$ cat src/rtl/timer_pkg.sv
// Shared constants for the multimode timer: segment codes, digit positions,
// run-state encoding and small BCD helpers.
package timer_pkg;

    localparam logic [6:0] SEG_0     = 7'b1111110;
    localparam logic [6:0] SEG_1     = 7'b0110000;
    localparam logic [6:0] SEG_2     = 7'b1101101;
    localparam logic [6:0] SEG_3     = 7'b1111001;
    localparam logic [6:0] SEG_4     = 7'b0110011;
    localparam logic [6:0] SEG_5     = 7'b1011011;
    localparam logic [6:0] SEG_6     = 7'b1011111;
    localparam logic [6:0] SEG_7     = 7'b1110000;
    localparam logic [6:0] SEG_8     = 7'b1111111;
    localparam logic [6:0] SEG_9     = 7'b1111011;
    localparam logic [6:0] SEG_BLANK = 7'b0000000;
    localparam logic [6:0] SEG_ERR   = 7'b0011111;

    localparam int DIG_H1     = 0;
    localparam int DIG_H0     = 1;
    localparam int DIG_M1     = 2;
    localparam int DIG_M0     = 3;
    localparam int DIG_S1     = 4;
    localparam int DIG_S0     = 5;
    localparam int NUM_DIGITS = 6;

    typedef enum logic [1:0] {RUN, HOLD, EXPIRED} run_state_t;

    function automatic logic [6:0] seg_encode(input logic [3:0] d);
        case (d)
            4'd0:    return SEG_0;
            4'd1:    return SEG_1;
            4'd2:    return SEG_2;
            4'd3:    return SEG_3;
            4'd4:    return SEG_4;
            4'd5:    return SEG_5;
            4'd6:    return SEG_6;
            4'd7:    return SEG_7;
            4'd8:    return SEG_8;
            4'd9:    return SEG_9;
            default: return SEG_ERR;
        endcase
    endfunction

    function automatic logic [6:0] bcd2_value(input logic [3:0] tens, input logic [3:0] ones);
        return {3'b000, tens} * 7'd10 + {3'b000, ones};
    endfunction

endpackage

$ cat src/rtl/rate_tick.sv
// Clock-enable prescaler: one-cycle tick every DIV enabled cycles.
// A clear restarts the period from zero and suppresses any tick that cycle.
module rate_tick #(
    parameter int DIV = 2
) (
    input  logic clk,
    input  logic rst,
    input  logic clr,
    input  logic en,
    output logic tick
);
    localparam int W = (DIV > 1) ? $clog2(DIV) : 1;
    localparam logic [W-1:0] LAST = W'(DIV - 1);

    logic [W-1:0] cnt_reg;

    assign tick = en && !clr && (cnt_reg == LAST);

    always_ff @(posedge clk or posedge rst) begin
        if (rst) begin
            cnt_reg <= '0;
        end else if (clr) begin
            cnt_reg <= '0;
        end else if (en) begin
            cnt_reg <= tick ? '0 : cnt_reg + W'(1);
        end
    end
endmodule

$ cat src/rtl/multimode_timer.sv
// HH:MM:SS up/down timer with preset load, expiry flag and a 6-digit
// multiplexed 7-segment driver, all timed by enables off mclk.
module multimode_timer
    import timer_pkg::*;
#(
    parameter int CLK_HZ  = 10_000_000,
    parameter int SEC_HZ  = 1,
    parameter int FAST_HZ = 1000,
    parameter int SCAN_HZ = 1000,
    parameter int HOURS   = 12
) (
    input  logic        mclk,
    input  logic        rst,
    input  logic        enable,
    input  logic        speed,
    input  logic        dir,
    input  logic        load,
    input  logic [23:0] preset,
    output logic        done,
    output logic        wrap,
    output logic [2:0]  de,
    output logic [6:0]  seg
);
    localparam logic [6:0] HOUR_MAX = 7'(HOURS - 1);

    logic       speed_reg;
    logic       count_clr, slow_tick, fast_tick, count_tick, scan_tick, blink_tick;
    logic       blink_reg;
    logic       wrap_reg, wrap_next;
    logic [2:0] de_reg;
    logic [6:0] seg_reg;
    logic [3:0] digit_reg [NUM_DIGITS];
    logic [3:0] digit_next [NUM_DIGITS];
    logic [3:0] preset_digit [NUM_DIGITS];
    logic [23:0] count_flat;
    logic       count_zero, hour_ok, min_ok, sec_ok;
    logic [6:0] hour_val;
    run_state_t state_reg, state_next;

    // Holding the prescaler in clear while disabled makes every resume a full period.
    assign count_clr  = load || !enable || (speed != speed_reg);
    assign count_tick = speed ? fast_tick : slow_tick;

    rate_tick #(.DIV(CLK_HZ / SEC_HZ)) u_slow (
        .clk(mclk), .rst(rst), .clr(count_clr), .en(enable && !speed), .tick(slow_tick));
    rate_tick #(.DIV(CLK_HZ / FAST_HZ)) u_fast (
        .clk(mclk), .rst(rst), .clr(count_clr), .en(enable && speed), .tick(fast_tick));
    rate_tick #(.DIV(CLK_HZ / SCAN_HZ)) u_scan (
        .clk(mclk), .rst(rst), .clr(1'b0), .en(1'b1), .tick(scan_tick));
    rate_tick #(.DIV(CLK_HZ / (2 * SEC_HZ))) u_blink (
        .clk(mclk), .rst(rst), .clr(1'b0), .en(1'b1), .tick(blink_tick));

    generate
        for (genvar gi = 0; gi < NUM_DIGITS; gi++) begin : g_digit
            assign preset_digit[gi]           = preset[23-4*gi -: 4];
            assign count_flat[23-4*gi -: 4]   = digit_reg[gi];
        end
    endgenerate

    assign count_zero = (count_flat == 24'h0);
    assign hour_val   = bcd2_value(digit_reg[DIG_H1], digit_reg[DIG_H0]);
    assign hour_ok    = (preset_digit[DIG_H1] <= 4'd9) && (preset_digit[DIG_H0] <= 4'd9) &&
                        (bcd2_value(preset_digit[DIG_H1], preset_digit[DIG_H0]) <= HOUR_MAX);
    assign min_ok     = (preset_digit[DIG_M1] <= 4'd5) && (preset_digit[DIG_M0] <= 4'd9);
    assign sec_ok     = (preset_digit[DIG_S1] <= 4'd5) && (preset_digit[DIG_S0] <= 4'd9);

    always_comb begin
        digit_next = digit_reg;
        wrap_next  = 1'b0;
        if (load) begin
            digit_next[DIG_H1] = hour_ok ? preset_digit[DIG_H1] : 4'd0;
            digit_next[DIG_H0] = hour_ok ? preset_digit[DIG_H0] : 4'd0;
            digit_next[DIG_M1] = min_ok  ? preset_digit[DIG_M1] : 4'd0;
            digit_next[DIG_M0] = min_ok  ? preset_digit[DIG_M0] : 4'd0;
            digit_next[DIG_S1] = sec_ok  ? preset_digit[DIG_S1] : 4'd0;
            digit_next[DIG_S0] = sec_ok  ? preset_digit[DIG_S0] : 4'd0;
        end else if (count_tick && !dir) begin
            if (digit_reg[DIG_S0] != 4'd9) digit_next[DIG_S0] = digit_reg[DIG_S0] + 4'd1;
            else begin
                digit_next[DIG_S0] = 4'd0;
                if (digit_reg[DIG_S1] != 4'd5) digit_next[DIG_S1] = digit_reg[DIG_S1] + 4'd1;
                else begin
                    digit_next[DIG_S1] = 4'd0;
                    if (digit_reg[DIG_M0] != 4'd9) digit_next[DIG_M0] = digit_reg[DIG_M0] + 4'd1;
                    else begin
                        digit_next[DIG_M0] = 4'd0;
                        if (digit_reg[DIG_M1] != 4'd5) digit_next[DIG_M1] = digit_reg[DIG_M1] + 4'd1;
                        else begin
                            digit_next[DIG_M1] = 4'd0;
                            if (hour_val == HOUR_MAX) begin
                                digit_next[DIG_H1] = 4'd0;
                                digit_next[DIG_H0] = 4'd0;
                                wrap_next          = 1'b1;
                            end else if (digit_reg[DIG_H0] == 4'd9) begin
                                digit_next[DIG_H0] = 4'd0;
                                digit_next[DIG_H1] = digit_reg[DIG_H1] + 4'd1;
                            end else begin
                                digit_next[DIG_H0] = digit_reg[DIG_H0] + 4'd1;
                            end
                        end
                    end
                end
            end
        end else if (count_tick && dir && !count_zero) begin
            // Nonzero count guarantees the borrow chain never underflows the hours.
            if (digit_reg[DIG_S0] != 4'd0) digit_next[DIG_S0] = digit_reg[DIG_S0] - 4'd1;
            else begin
                digit_next[DIG_S0] = 4'd9;
                if (digit_reg[DIG_S1] != 4'd0) digit_next[DIG_S1] = digit_reg[DIG_S1] - 4'd1;
                else begin
                    digit_next[DIG_S1] = 4'd5;
                    if (digit_reg[DIG_M0] != 4'd0) digit_next[DIG_M0] = digit_reg[DIG_M0] - 4'd1;
                    else begin
                        digit_next[DIG_M0] = 4'd9;
                        if (digit_reg[DIG_M1] != 4'd0) digit_next[DIG_M1] = digit_reg[DIG_M1] - 4'd1;
                        else begin
                            digit_next[DIG_M1] = 4'd5;
                            if (digit_reg[DIG_H0] != 4'd0) digit_next[DIG_H0] = digit_reg[DIG_H0] - 4'd1;
                            else begin
                                digit_next[DIG_H0] = 4'd9;
                                digit_next[DIG_H1] = digit_reg[DIG_H1] - 4'd1;
                            end
                        end
                    end
                end
            end
        end
    end

    always_comb begin
        state_next = HOLD;
        if (dir && count_zero) state_next = EXPIRED;
        else if (enable)       state_next = RUN;
    end

    always_ff @(posedge mclk or posedge rst) begin
        if (rst) state_reg <= HOLD;
        else     state_reg <= state_next;
    end

    assign done = (state_reg == EXPIRED);

    always_ff @(posedge mclk or posedge rst) begin
        if (rst) begin
            speed_reg <= 1'b0;
            wrap_reg  <= 1'b0;
            blink_reg <= 1'b0;
            de_reg    <= 3'd0;
            seg_reg   <= SEG_0;
            for (int i = 0; i < NUM_DIGITS; i++) digit_reg[i] <= 4'd0;
        end else begin
            speed_reg <= speed;
            wrap_reg  <= wrap_next;
            digit_reg <= digit_next;
            if (blink_tick) blink_reg <= ~blink_reg;
            if (scan_tick)  de_reg <= (de_reg == 3'(DIG_S0)) ? 3'd0 : de_reg + 3'd1;
            seg_reg <= (done && blink_reg) ? SEG_BLANK : seg_encode(digit_reg[de_reg]);
        end
    end

    assign wrap = wrap_reg;
    assign de   = de_reg;
    assign seg  = seg_reg;
endmodule

$ cat config.mk
export PLATFORM = asap7
export DESIGN_NAME = multimode_timer
export DESIGN_NICKNAME = d
export VERILOG_FILES = /design/src/rtl/timer_pkg.sv /design/src/rtl/rate_tick.sv /design/src/rtl/multimode_timer.sv
export SDC_FILE = /design/constraint.sdc
export NUM_CORES = 1
export LEC_CHECK = 0
export BUFFER_PORTS_ARGS = -buffer_cell BUFx4_ASAP7_75t_R
export CAP_MARGIN = 20
export CORE_MARGIN = 1
export CORE_UTILIZATION = 55
export CORNER = BC
export CTS_CLUSTER_SIZE = 14
export DETAILED_ROUTE_END_ITERATION = 12
export PLACE_DENSITY = 0.84
export SYNTH_ARGS = -nofsm -noshare
export SYNTH_HDL_FRONTEND = slang
export SYNTH_SLANG_ARGS = --single-unit
export TNS_END_PERCENT = 10
$ cat constraint.sdc
# times in ps, capacitances in fF
create_clock -name mclk -period 340 [get_ports mclk]
set_clock_uncertainty 20 [all_clocks]
set_input_delay 34 -clock mclk [delete_from_list [all_inputs] [get_ports mclk]]
set_output_delay 34 -clock mclk [all_outputs]
set_load 3 [all_outputs]
==> impl_metrics.env, run 1 <==
export IMPL_slew_viol_final=0
export IMPL_remaining_drc_errors=0
export IMPL_hold_viol_final=0
export IMPL_std_cell_rows=51
export IMPL_start_util_pct=55.8
export IMPL_synth_top_area_cell="DFFASRHQNx1"
export IMPL_synthFlopType="DFFASRHQNx1"
export IMPL_num_antenna_cells=0
export IMPL_clock_latency_ps=62
export IMPL_globalRoute_totalOverflow=0
export IMPL_core_um2=191
export IMPL_synth_async_reset_ratio_pct=100
export IMPL_finish_utilization_pct=67.4
export IMPL_setup_viol=0
export IMPL_stdcell_area_um2=129
export IMPL_syn2layout_area_growth_pct=20.7
export IMPL_syn_avg_cell_area_um2=0.137
export IMPL_synthesis_area_um2=107
export IMPL_dieArea_um2=254
export IMPL_crit_start="u_slow.cnt_reg[3]"
export IMPL_hold_path_class="input pin to register"
export IMPL_arrival_ps=363
export IMPL_maxCapViolCount=0
export IMPL_critPathRequiredTime_ps=367
export IMPL_end_kind="register"
export IMPL_p_leak_uw=0.0690
export IMPL_power_density_mw_per_mm2=13000
export IMPL_final_min_clock_period_ps=336
export IMPL_seq_area_frac_synth_pct=40.5
export IMPL_wl_mm=2.00
export IMPL_synth_commonest_cells="DFFASRHQNx1, INVx1, AO21x1, AND2x2, NAND2x1"
export IMPL_fin_cells=1118
export IMPL_min_period_over_period_pct=98.9
export IMPL_grt_pass1_wl_mm=3.33
export IMPL_grt_usage_pct=10.0
export IMPL_place_congestion=0.590
export IMPL_yosysMostFrequentCell="DFFASRHQNx1"
export IMPL_timing_hold_ws_ps=1.33
export IMPL_post_cts_resized=0
export IMPL_clock_fmax_ghz=2.97
export IMPL_cp_slowest_cell="DFFASRHQNx1"
export IMPL_dp_cells=1037
export IMPL_post_dp_hpwl_mm=1.47
export IMPL_reg2regPathDepth=9
export IMPL_cp_cell_sequence="OR5x1 -> OR3x2 -> OR3x1 -> OR4x1 -> OR5x1 -> OR3x1 -> OR2x2 -> XOR2x2 -> AND2x2"
export IMPL_via_per_inst=7.22
export IMPL_r2r_start="u_slow.cnt_reg[3]"
export IMPL_numCtsBuffers=17
export IMPL_vias=8073
export IMPL_fillers=987
export IMPL_clkTransAtPathRegs_ps=13
export IMPL_port_buffers=41
export IMPL_routedWlPerCell_um=1.79
export IMPL_cts_tree="built"
export IMPL_status="complete, no violations"
export IMPL_reg2reg_to="u_slow.cnt_reg[18]"
export IMPL_synthCells=777
export IMPL_rsz0062_at_grt="no"
export IMPL_ys_warnings_count=1
export IMPL_drtAntennaViolNets=0
export IMPL_drive_gt1_share_pct=33.3
export IMPL_num_io_pins=42
export IMPL_yosysTopAreaCellShare_pct=40.5
export IMPL_r2r_slack_ps=4
export IMPL_first_global_vias=7309
export IMPL_cts_root_buf="BUFx4"
export IMPL_cts_sinks=114
export IMPL_peakVddDrop_uv=4600
export IMPL_worst_setup_path_start_kind="register"
export IMPL_slowest_delay_ps=45
export IMPL_tightest_slew_ps=139
export IMPL_htree_num_levels=4
export IMPL_grt_max_degree=65
export IMPL_die_h_um=15.9
export IMPL_nets=1033
export IMPL_critPathMaxFanout=6
export IMPL_ys_top_cells_by_area="DFFASRHQNx1, XOR2x2, AO21x1, AND2x2, NAND2x1"
export IMPL_total_power_uw=1670
export IMPL_drt_iter0_markers=304
export IMPL_place_area_um2=120
export IMPL_dr_pass1_iters=4
export IMPL_path_class="register to register"
export IMPL_relSlewSlack_pct=56.5
export IMPL_synth_seq_cells=114
export IMPL_clockBufferDepth=2
export IMPL_endpoint="u_slow.cnt_reg[18]"
export IMPL_ys_types=39
export IMPL_die_width_um=15.9
==> where the power goes <==
| part | leakage, uW | internal [uW] | switching [uW] |
|---|---|---|---|
| combinational | 0.0521 | 312 | 310 |
| clock | 0.00481 | 394 | 219 |
| sequential | 0.0121 | 394 | 43.7 |
==> cells by family after synthesis <==
| kind of cell | after synthesis | synth area share (%) |
|---|---|---|
| DFF | 114 | 40.5 |
| other | 1 | 0.0410 |
| xor gates and xnor gates | 46 | 6.93 |
| adders and majority gates | 2 | 0.246 |
| buffers and inverters | 133 | 6.72 |
| AOI/OAI and AO/OA | 188 | 20.0 |
| and+or+nand+nor | 293 | 25.6 |
==> cell usage in the layout (no fill, tap or decap), types with 14 or more instances in the layout <==
| cell type | netlist | final |
|---|---|---|
| OAI21x1 | 33 | 33 |
| OR4x1 | 36 | 36 |
| NOR2x1 | 23 | 23 |
| BUFx2 | 45 | 50 |
| AO21x1 | 53 | 53 |
| DFFASRHQNx1 | 114 | 114 |
| AND2x2 | 51 | 51 |
| AND3x1 | 33 | 33 |
| TIEHIx1 | 1 | 114 |
| INVx1 | 87 | 86 |
| OA211x2 | 20 | 20 |
| BUFx3 | 1 | 52 |
| BUFx10 | 0 | 16 |
| OR3x1 | 45 | 44 |
| XOR2x2 | 31 | 31 |
| AND4x1 | 20 | 20 |
| XNOR2x2 | 14 | 14 |
| OR2x2 | 15 | 15 |
| OA21x2 | 24 | 24 |
| NAND2x1 | 47 | 47 |
| BUFx4 | 0 | 42 |
==> area by class of cell <==
type / count / area (um2) / share of cell area [%]
Sequential cell: 114 / 43.2 / 33.6
Clock buffer: 26 / 4.77 / 3.70
Clock inverter: 6 / 0.496 / 0.385
Tie cell: 114 / 4.99 / 3.87
Inverter: 87 / 3.82 / 2.97
Tap cell: 102 / 2.97 / 2.31
Multi-Input combinational cell: 529 / 56.3 / 43.7
Timing Repair Buffer: 140 / 12.2 / 9.50
==> worst min-delay path by stage <==
stage / start / to / slack, ps / depth (start not counted)
final: dir / state_reg[1] / 1 / 3
after global routing: preset[2] / count_flat[2] / 0.7 / 5
after detailed placement: u_scan.cnt_reg[0] / u_scan.cnt_reg[0] / 21 / 0
after floorplan: speed / speed_reg / 4 / 0
after CTS: dir / state_reg[1] / 0.8 / 3
after global placement: u_scan.cnt_reg[0] / u_scan.cnt_reg[0] / 20 / 0
==> repair_timing <==
action / 4_1_cts / 5_1_grt
setup endpoints to repair: 0 / 9
endpoints found under the hold margin: 50 / 1
setup buffers: 0 / 3
hold buffers: 45 / 1
==> worst max-delay path, delay by kind of cell, from the launching register on <==
kind / cells / cell delay, ps
simple gates: 8 / 230
flops: 1 / 45
xor+xnor: 1 / 24
==> through the flow <==
step                      setup WS, ps  setup TNS (ps)
after global placement            12.7               0
after CTS                         4.39               0
after detailed placement          8.31               0
after global routing             0.938               0
after floorplan                  -18.0           -74.4
final                             3.72               0
==> routing by layer <==
metal | GRT usage [%] | wire [um] | vias to the layer above
M3 | 20.0 | 1010 | 534
M7 | 0 | 0 | -
M4 | 2.46 | 218 | 51
M5 | 2.16 | 45 | 0
M2 | 24.4 | 733 | 4415
M1 | - | - | 3073
M6 | 0 | 0 | 0
(Power assumes the default switching activity.)
==> run 2, diff against run 1 <==
CAP_MARGIN = not set   (was 20)
PLACE_DENSITY = 0.81   (was 0.84)
clock period = 435 ps   (was 340 ps; I/O delays follow)
==> run 2 against run 1 <==
Effect of this change: sequential share of layout area is 1.5 points higher; first-iteration DRC count is 22% lower; utilization is 2.9 points lower; final cell count is 6.0% lower; sequential power is 12% lower; non-clock buffer count is 67 lower; global-route usage is 0.077 points lower; die area stayed put; combinational power is 34% lower.
==> impl_metrics.env, run 2 (synthesis gave the netlist of run 1 again) <==
export IMPL_nets=966
export IMPL_slew_viol_final=0
export IMPL_finalWorstSetupSlack_ps=46.3
export IMPL_setup_viol=0
export IMPL_critPathMaxFanout=12
export IMPL_htree_num_levels=4
export IMPL_drive_gt1_share_pct=28.5
export IMPL_p_leak_uw=0.0627
export IMPL_post_dp_hpwl_mm=1.39
export IMPL_pre_cts_slack_ps=53.6
export IMPL_port_buffers=41
export IMPL_final_cell_mix="DFFASRHQNx1, TIEHIx1, INVx1"
export IMPL_final_min_clock_period_ps=389
export IMPL_grt_max_degree=68
export IMPL_core_um2=191
export IMPL_finish_utilization_pct=64.5
export IMPL_dr_pass1_iters=4
export IMPL_grt_usage_pct=9.94
export IMPL_hold_buffers=27
export IMPL_min_period_over_period_pct=89.4
export IMPL_post_cts_setup_buffer_count=0
export IMPL_drtAntennaViolNets=0
export IMPL_tns_ps=0
export IMPL_fin_cells=1051
export IMPL_maxCapViolCount=0
export IMPL_vias=7714
export IMPL_first_global_vias=6821
export IMPL_remaining_drc_errors=0
export IMPL_die_width_um=15.9
export IMPL_post_cts_resized=0
export IMPL_numCtsBuffers=17
export IMPL_end_kind="register"
export IMPL_peakVddDrop_uv=4060
export IMPL_m4_usage_pct=2.71
export IMPL_drt_iter0_markers=236
export IMPL_num_io_pins=42
export IMPL_relSlewSlack_pct=57.4
export IMPL_die_h_um=15.9
export IMPL_clock_latency_ps=63
export IMPL_fillers=962
export IMPL_critPathRequiredTime_ps=461
export IMPL_stdcell_area_um2=123
export IMPL_hold_viol_final=0
export IMPL_syn2layout_area_growth_pct=15.5
export IMPL_std_cell_rows=51
export IMPL_wl_mm=1.96
export IMPL_use_m2_pct=24.7
export IMPL_worst_setup_path_start_kind="register"
export IMPL_clock_fmax_ghz=2.57
export IMPL_dieArea_um2=254
export IMPL_dp_cells=991
export IMPL_status="complete, no violations"
export IMPL_place_area_um2=116
export IMPL_cts_tree="built"
export IMPL_arrival_ps=415
export IMPL_via_per_inst=7.34
export IMPL_rsz0062_at_grt="no"
export IMPL_path_class="register to register"
export IMPL_power_density_mw_per_mm2=10400
export IMPL_m3_usage_pct=19.2
export IMPL_start_util_pct=55.8
export IMPL_cts_sinks=114
export IMPL_grt_pass1_wl_mm=3.27
export IMPL_routedWlPerCell_um=1.86
export IMPL_globalRoute_totalOverflow=0
export IMPL_clockBufferDepth=2
export IMPL_hold_path_class="input pin to async pin"
export IMPL_gr_max_usage_layer="M2"
export IMPL_num_antenna_cells=0
export IMPL_clkTransAtPathRegs_ps=11
export IMPL_tightest_slew_ps=136
export IMPL_place_congestion=0.575
export IMPL_cts_root_buf="BUFx4"
[run 2: cell types whose count changed in the layout (fill, tap and decap cells not counted), sizes merged]
| cell | delta |
|---|---|
| INV | +3 |
| BUF | -70 |
[run 2: layout make-up]
| type | count | area (um2) | share of cell area (%) |
|---|---|---|---|
| clock inverters | 9 | 0.787 | 0.639 |
| multi-input cells | 529 | 56.3 | 45.7 |
| tie cells | 114 | 4.99 | 4.05 |
| clock buffers | 23 | 4.55 | 3.69 |
| repair buffers | 73 | 6.63 | 5.38 |
| flip-flops and latches | 114 | 43.2 | 35.1 |
| inverters | 87 | 3.82 | 3.10 |
| well taps | 102 | 2.97 | 2.41 |
[run 2: final timing paths]
| check | startpoint | end | slack, ps | depth (start not counted) |
|---|---|---|---|---|
| worst max-delay path | u_slow.cnt_reg[0] | count_flat[21] | 46 | 9 |
| worst min-delay path | rst | u_scan.cnt_reg[0] | 2 | 4 |
| worst max register to register | u_slow.cnt_reg[0] | count_flat[21] | 46 | 9 |
| worst min register to register | u_scan.cnt_reg[0] | u_scan.cnt_reg[0] | 19 | 0 |
| max in group asynchronous | rst | seg[4] | 301 | 5 |
| min in group mclk | preset[11] | count_flat[11] | 3 | 5 |
[run 2: worst max-delay path, cell delays in order, from the launching register on]
cell and delay (ps):
DFFASRHQNx1 58, OR5x1 43, OR3x1 34, OR3x1 29, OA21x2 30, OA211x2 29, AO211x2 30, OR3x1 46
OR4x1 34, NAND3x1 12
[run 2: routing by layer]
metal  vias up  wire length [um]  part of all wire, %
M1        2940                 -                    -
M2        4248               740                   38
M3         490               968                   49
M4          36               216                   11
M5           0                33                  1.7
M6           0                 0                    0
M7           -                 0                    0
[run 2: where the power goes]
part | total (uW) | internal [uW] | leakage (uW) | switching, uW
clock network | 484 | 304 | 0.00490 | 180
logic | 409 | 215 | 0.0457 | 193
registers | 384 | 308 | 0.0121 | 76.2
total | 1280 | 827 | 0.0627 | 450
[run 2: stage by stage]
stage	hold slack, ps	total power, uW
6_report	2.15	1280
5_1_grt	0.560	1320
3_3_place_gp	20.4	785
2_1_floorplan	13.5	744
4_1_cts	0.454	1280
3_5_place_dp	20.5	788
==> run 3, diff against run 2 <==
CTS_BUF_LIST = BUFx2_ASAP7_75t_R BUFx4_ASAP7_75t_R BUFx8_ASAP7_75t_R   (was not set)
==> run 3 against run 2 <==
Effect of this change: first-iteration DRC count up 16%; setup slack better by 0.42 ps; total power down 8.8%; non-clock buffer count down 3; critical endpoint unchanged; utilization down 0.72 points; wire length down 0.31%; count of clock-buffer cells in the layout down 4; final cell count down 0.29%.
==> impl_metrics.env, run 3 (synthesis gave the netlist of run 1 again) <==
export IMPL_post_dp_hpwl_mm=1.39
export IMPL_p_leak_uw=0.0611
export IMPL_status="complete, no violations"
export IMPL_post_cts_resized=0
export IMPL_htree_num_levels=4
export IMPL_rsz0062_at_grt="no"
export IMPL_setup_viol=0
export IMPL_min_period_over_period_pct=89.3
export IMPL_hold_end="count_flat[8]"
export IMPL_die_h_um=15.9
export IMPL_drt_iter0_markers=273
export IMPL_hp_start="preset[8]"
export IMPL_critPathMaxFanout=12
export IMPL_routedWlPerCell_um=1.86
export IMPL_start_util_pct=55.8
export IMPL_drtAntennaViolNets=0
export IMPL_clock_fmax_ghz=2.58
export IMPL_clock_latency_ps=59
export IMPL_dieArea_um2=254
export IMPL_drive_gt1_share_pct=28.2
export IMPL_dr_pass1_iters=4
export IMPL_hold_viol_final=0
export IMPL_end_kind="register"
export IMPL_fillers=986
export IMPL_grt_usage_pct=9.92
export IMPL_num_io_pins=42
export IMPL_vias=7719
export IMPL_dp_cells=991
export IMPL_std_cell_rows=51
export IMPL_place_congestion=0.575
export IMPL_numCtsBuffers=17
export IMPL_die_width_um=15.9
export IMPL_num_antenna_cells=0
export IMPL_clkTransAtPathRegs_ps=14
export IMPL_slew_viol_final=0
export IMPL_peakVddDrop_uv=3640
export IMPL_cts_sinks=114
export IMPL_use_m2_pct=24.7
export IMPL_relSlewSlack_pct=55.2
export IMPL_reg2regPathDepth=9
export IMPL_arrival_ps=410
export IMPL_stdcell_area_um2=122
export IMPL_core_um2=191
export IMPL_critPathRequiredTime_ps=457
export IMPL_cts_tree="built"
export IMPL_globalRoute_totalOverflow=0
export IMPL_worstHoldPathCells=4
export IMPL_clockBufferDepth=2
export IMPL_r2r_start="u_slow.cnt_reg[0]"
export IMPL_power_density_mw_per_mm2=9560
export IMPL_hold_path_class="input pin to register"
export IMPL_final_cell_mix="DFFASRHQNx1, TIEHIx1, INVx1"
export IMPL_maxCapViolCount=0
export IMPL_final_min_clock_period_ps=388
export IMPL_via_per_inst=7.37
export IMPL_wl_mm=1.95
export IMPL_remaining_drc_errors=0
export IMPL_fin_cells=1048
export IMPL_grt_max_degree=68
export IMPL_grt_pass1_wl_mm=3.26
export IMPL_hold_buffers=24
export IMPL_total_power_uw=1170
export IMPL_tightest_slew_ps=143
export IMPL_syn2layout_area_growth_pct=14.2
export IMPL_r2r_slack_ps=47
export IMPL_nets=963
export IMPL_port_buffers=41
export IMPL_tns_ps=0
export IMPL_post_cts_setup_buffer_count=0
export IMPL_first_global_vias=6761
export IMPL_path_class="register to register"
export IMPL_worst_setup_path_start_kind="register"
export IMPL_crit_start="u_slow.cnt_reg[0]"
export IMPL_m3_usage_pct=19.0
export IMPL_reg2reg_to="count_flat[21]"
export IMPL_m4_usage_pct=3.01
export IMPL_gr_max_usage_layer="M2"
export IMPL_place_area_um2=116
export IMPL_cts_root_buf="BUFx4"
==> run 3: how the worst max path moves through the flow <==
stage	to	cells past startpoint
6_report	count_flat[21]	9
5_1_grt	count_flat[21]	9
4_1_cts	count_flat[21]	9
3_5_place_dp	count_flat[21]	9
3_3_place_gp	count_flat[21]	9
2_1_floorplan	seg[1]	1
==> run 3: worst max-delay path: stages (launching register included) <==
cell	delay [ps]
DFFASRHQNx1	58
OR5x1	43
OR3x1	34
OR3x1	29
OA21x2	30
OA211x2	29
AO211x2	30
OR3x1	46
OR4x1	35
NAND3x1	12
==> run 3: cell type report <==
cell class	count	area (um2)	share of cell area, %
clock buffer	19	3.15	2.58
clock inverter	13	1.02	0.838
inverter	87	3.82	3.13
multi-input combinational	529	56.3	46.2
sequential	114	43.2	35.5
tap	102	2.97	2.44
tie	114	4.99	4.09
timing repair buffer	70	6.42	5.26
==> run 3: routing by layer <==
| layer | wire length, um | vias up |
|---|---|---|
| M3 | 954 | 522 |
| M1 | - | 2933 |
| M7 | 0 | - |
| M6 | 0 | 0 |
| M5 | 33 | 0 |
| M4 | 224 | 35 |
| M2 | 739 | 4229 |
==> run 3: per-stage QoR <==
step | worst slack (ps) | hold WS (ps) | utilization (%)
6_report | 46.7 | 4.77 | 63.8
5_1_grt | 39.0 | 0.735 | 63.8
4_1_cts | 48.3 | 0.535 | 63.7
3_5_place_dp | 53.6 | 20.5 | 60.6
3_3_place_gp | 57.5 | 20.4 | 60.6
2_1_floorplan | 67.3 | 13.5 | -
==> run 3: report_power, final <==
part | switching [uW] | total (uW) | internal (uW)
combinational | 193 | 408 | 215
clock | 173 | 373 | 201
sequential | 76.5 | 384 | 308
total | 442 | 1170 | 723
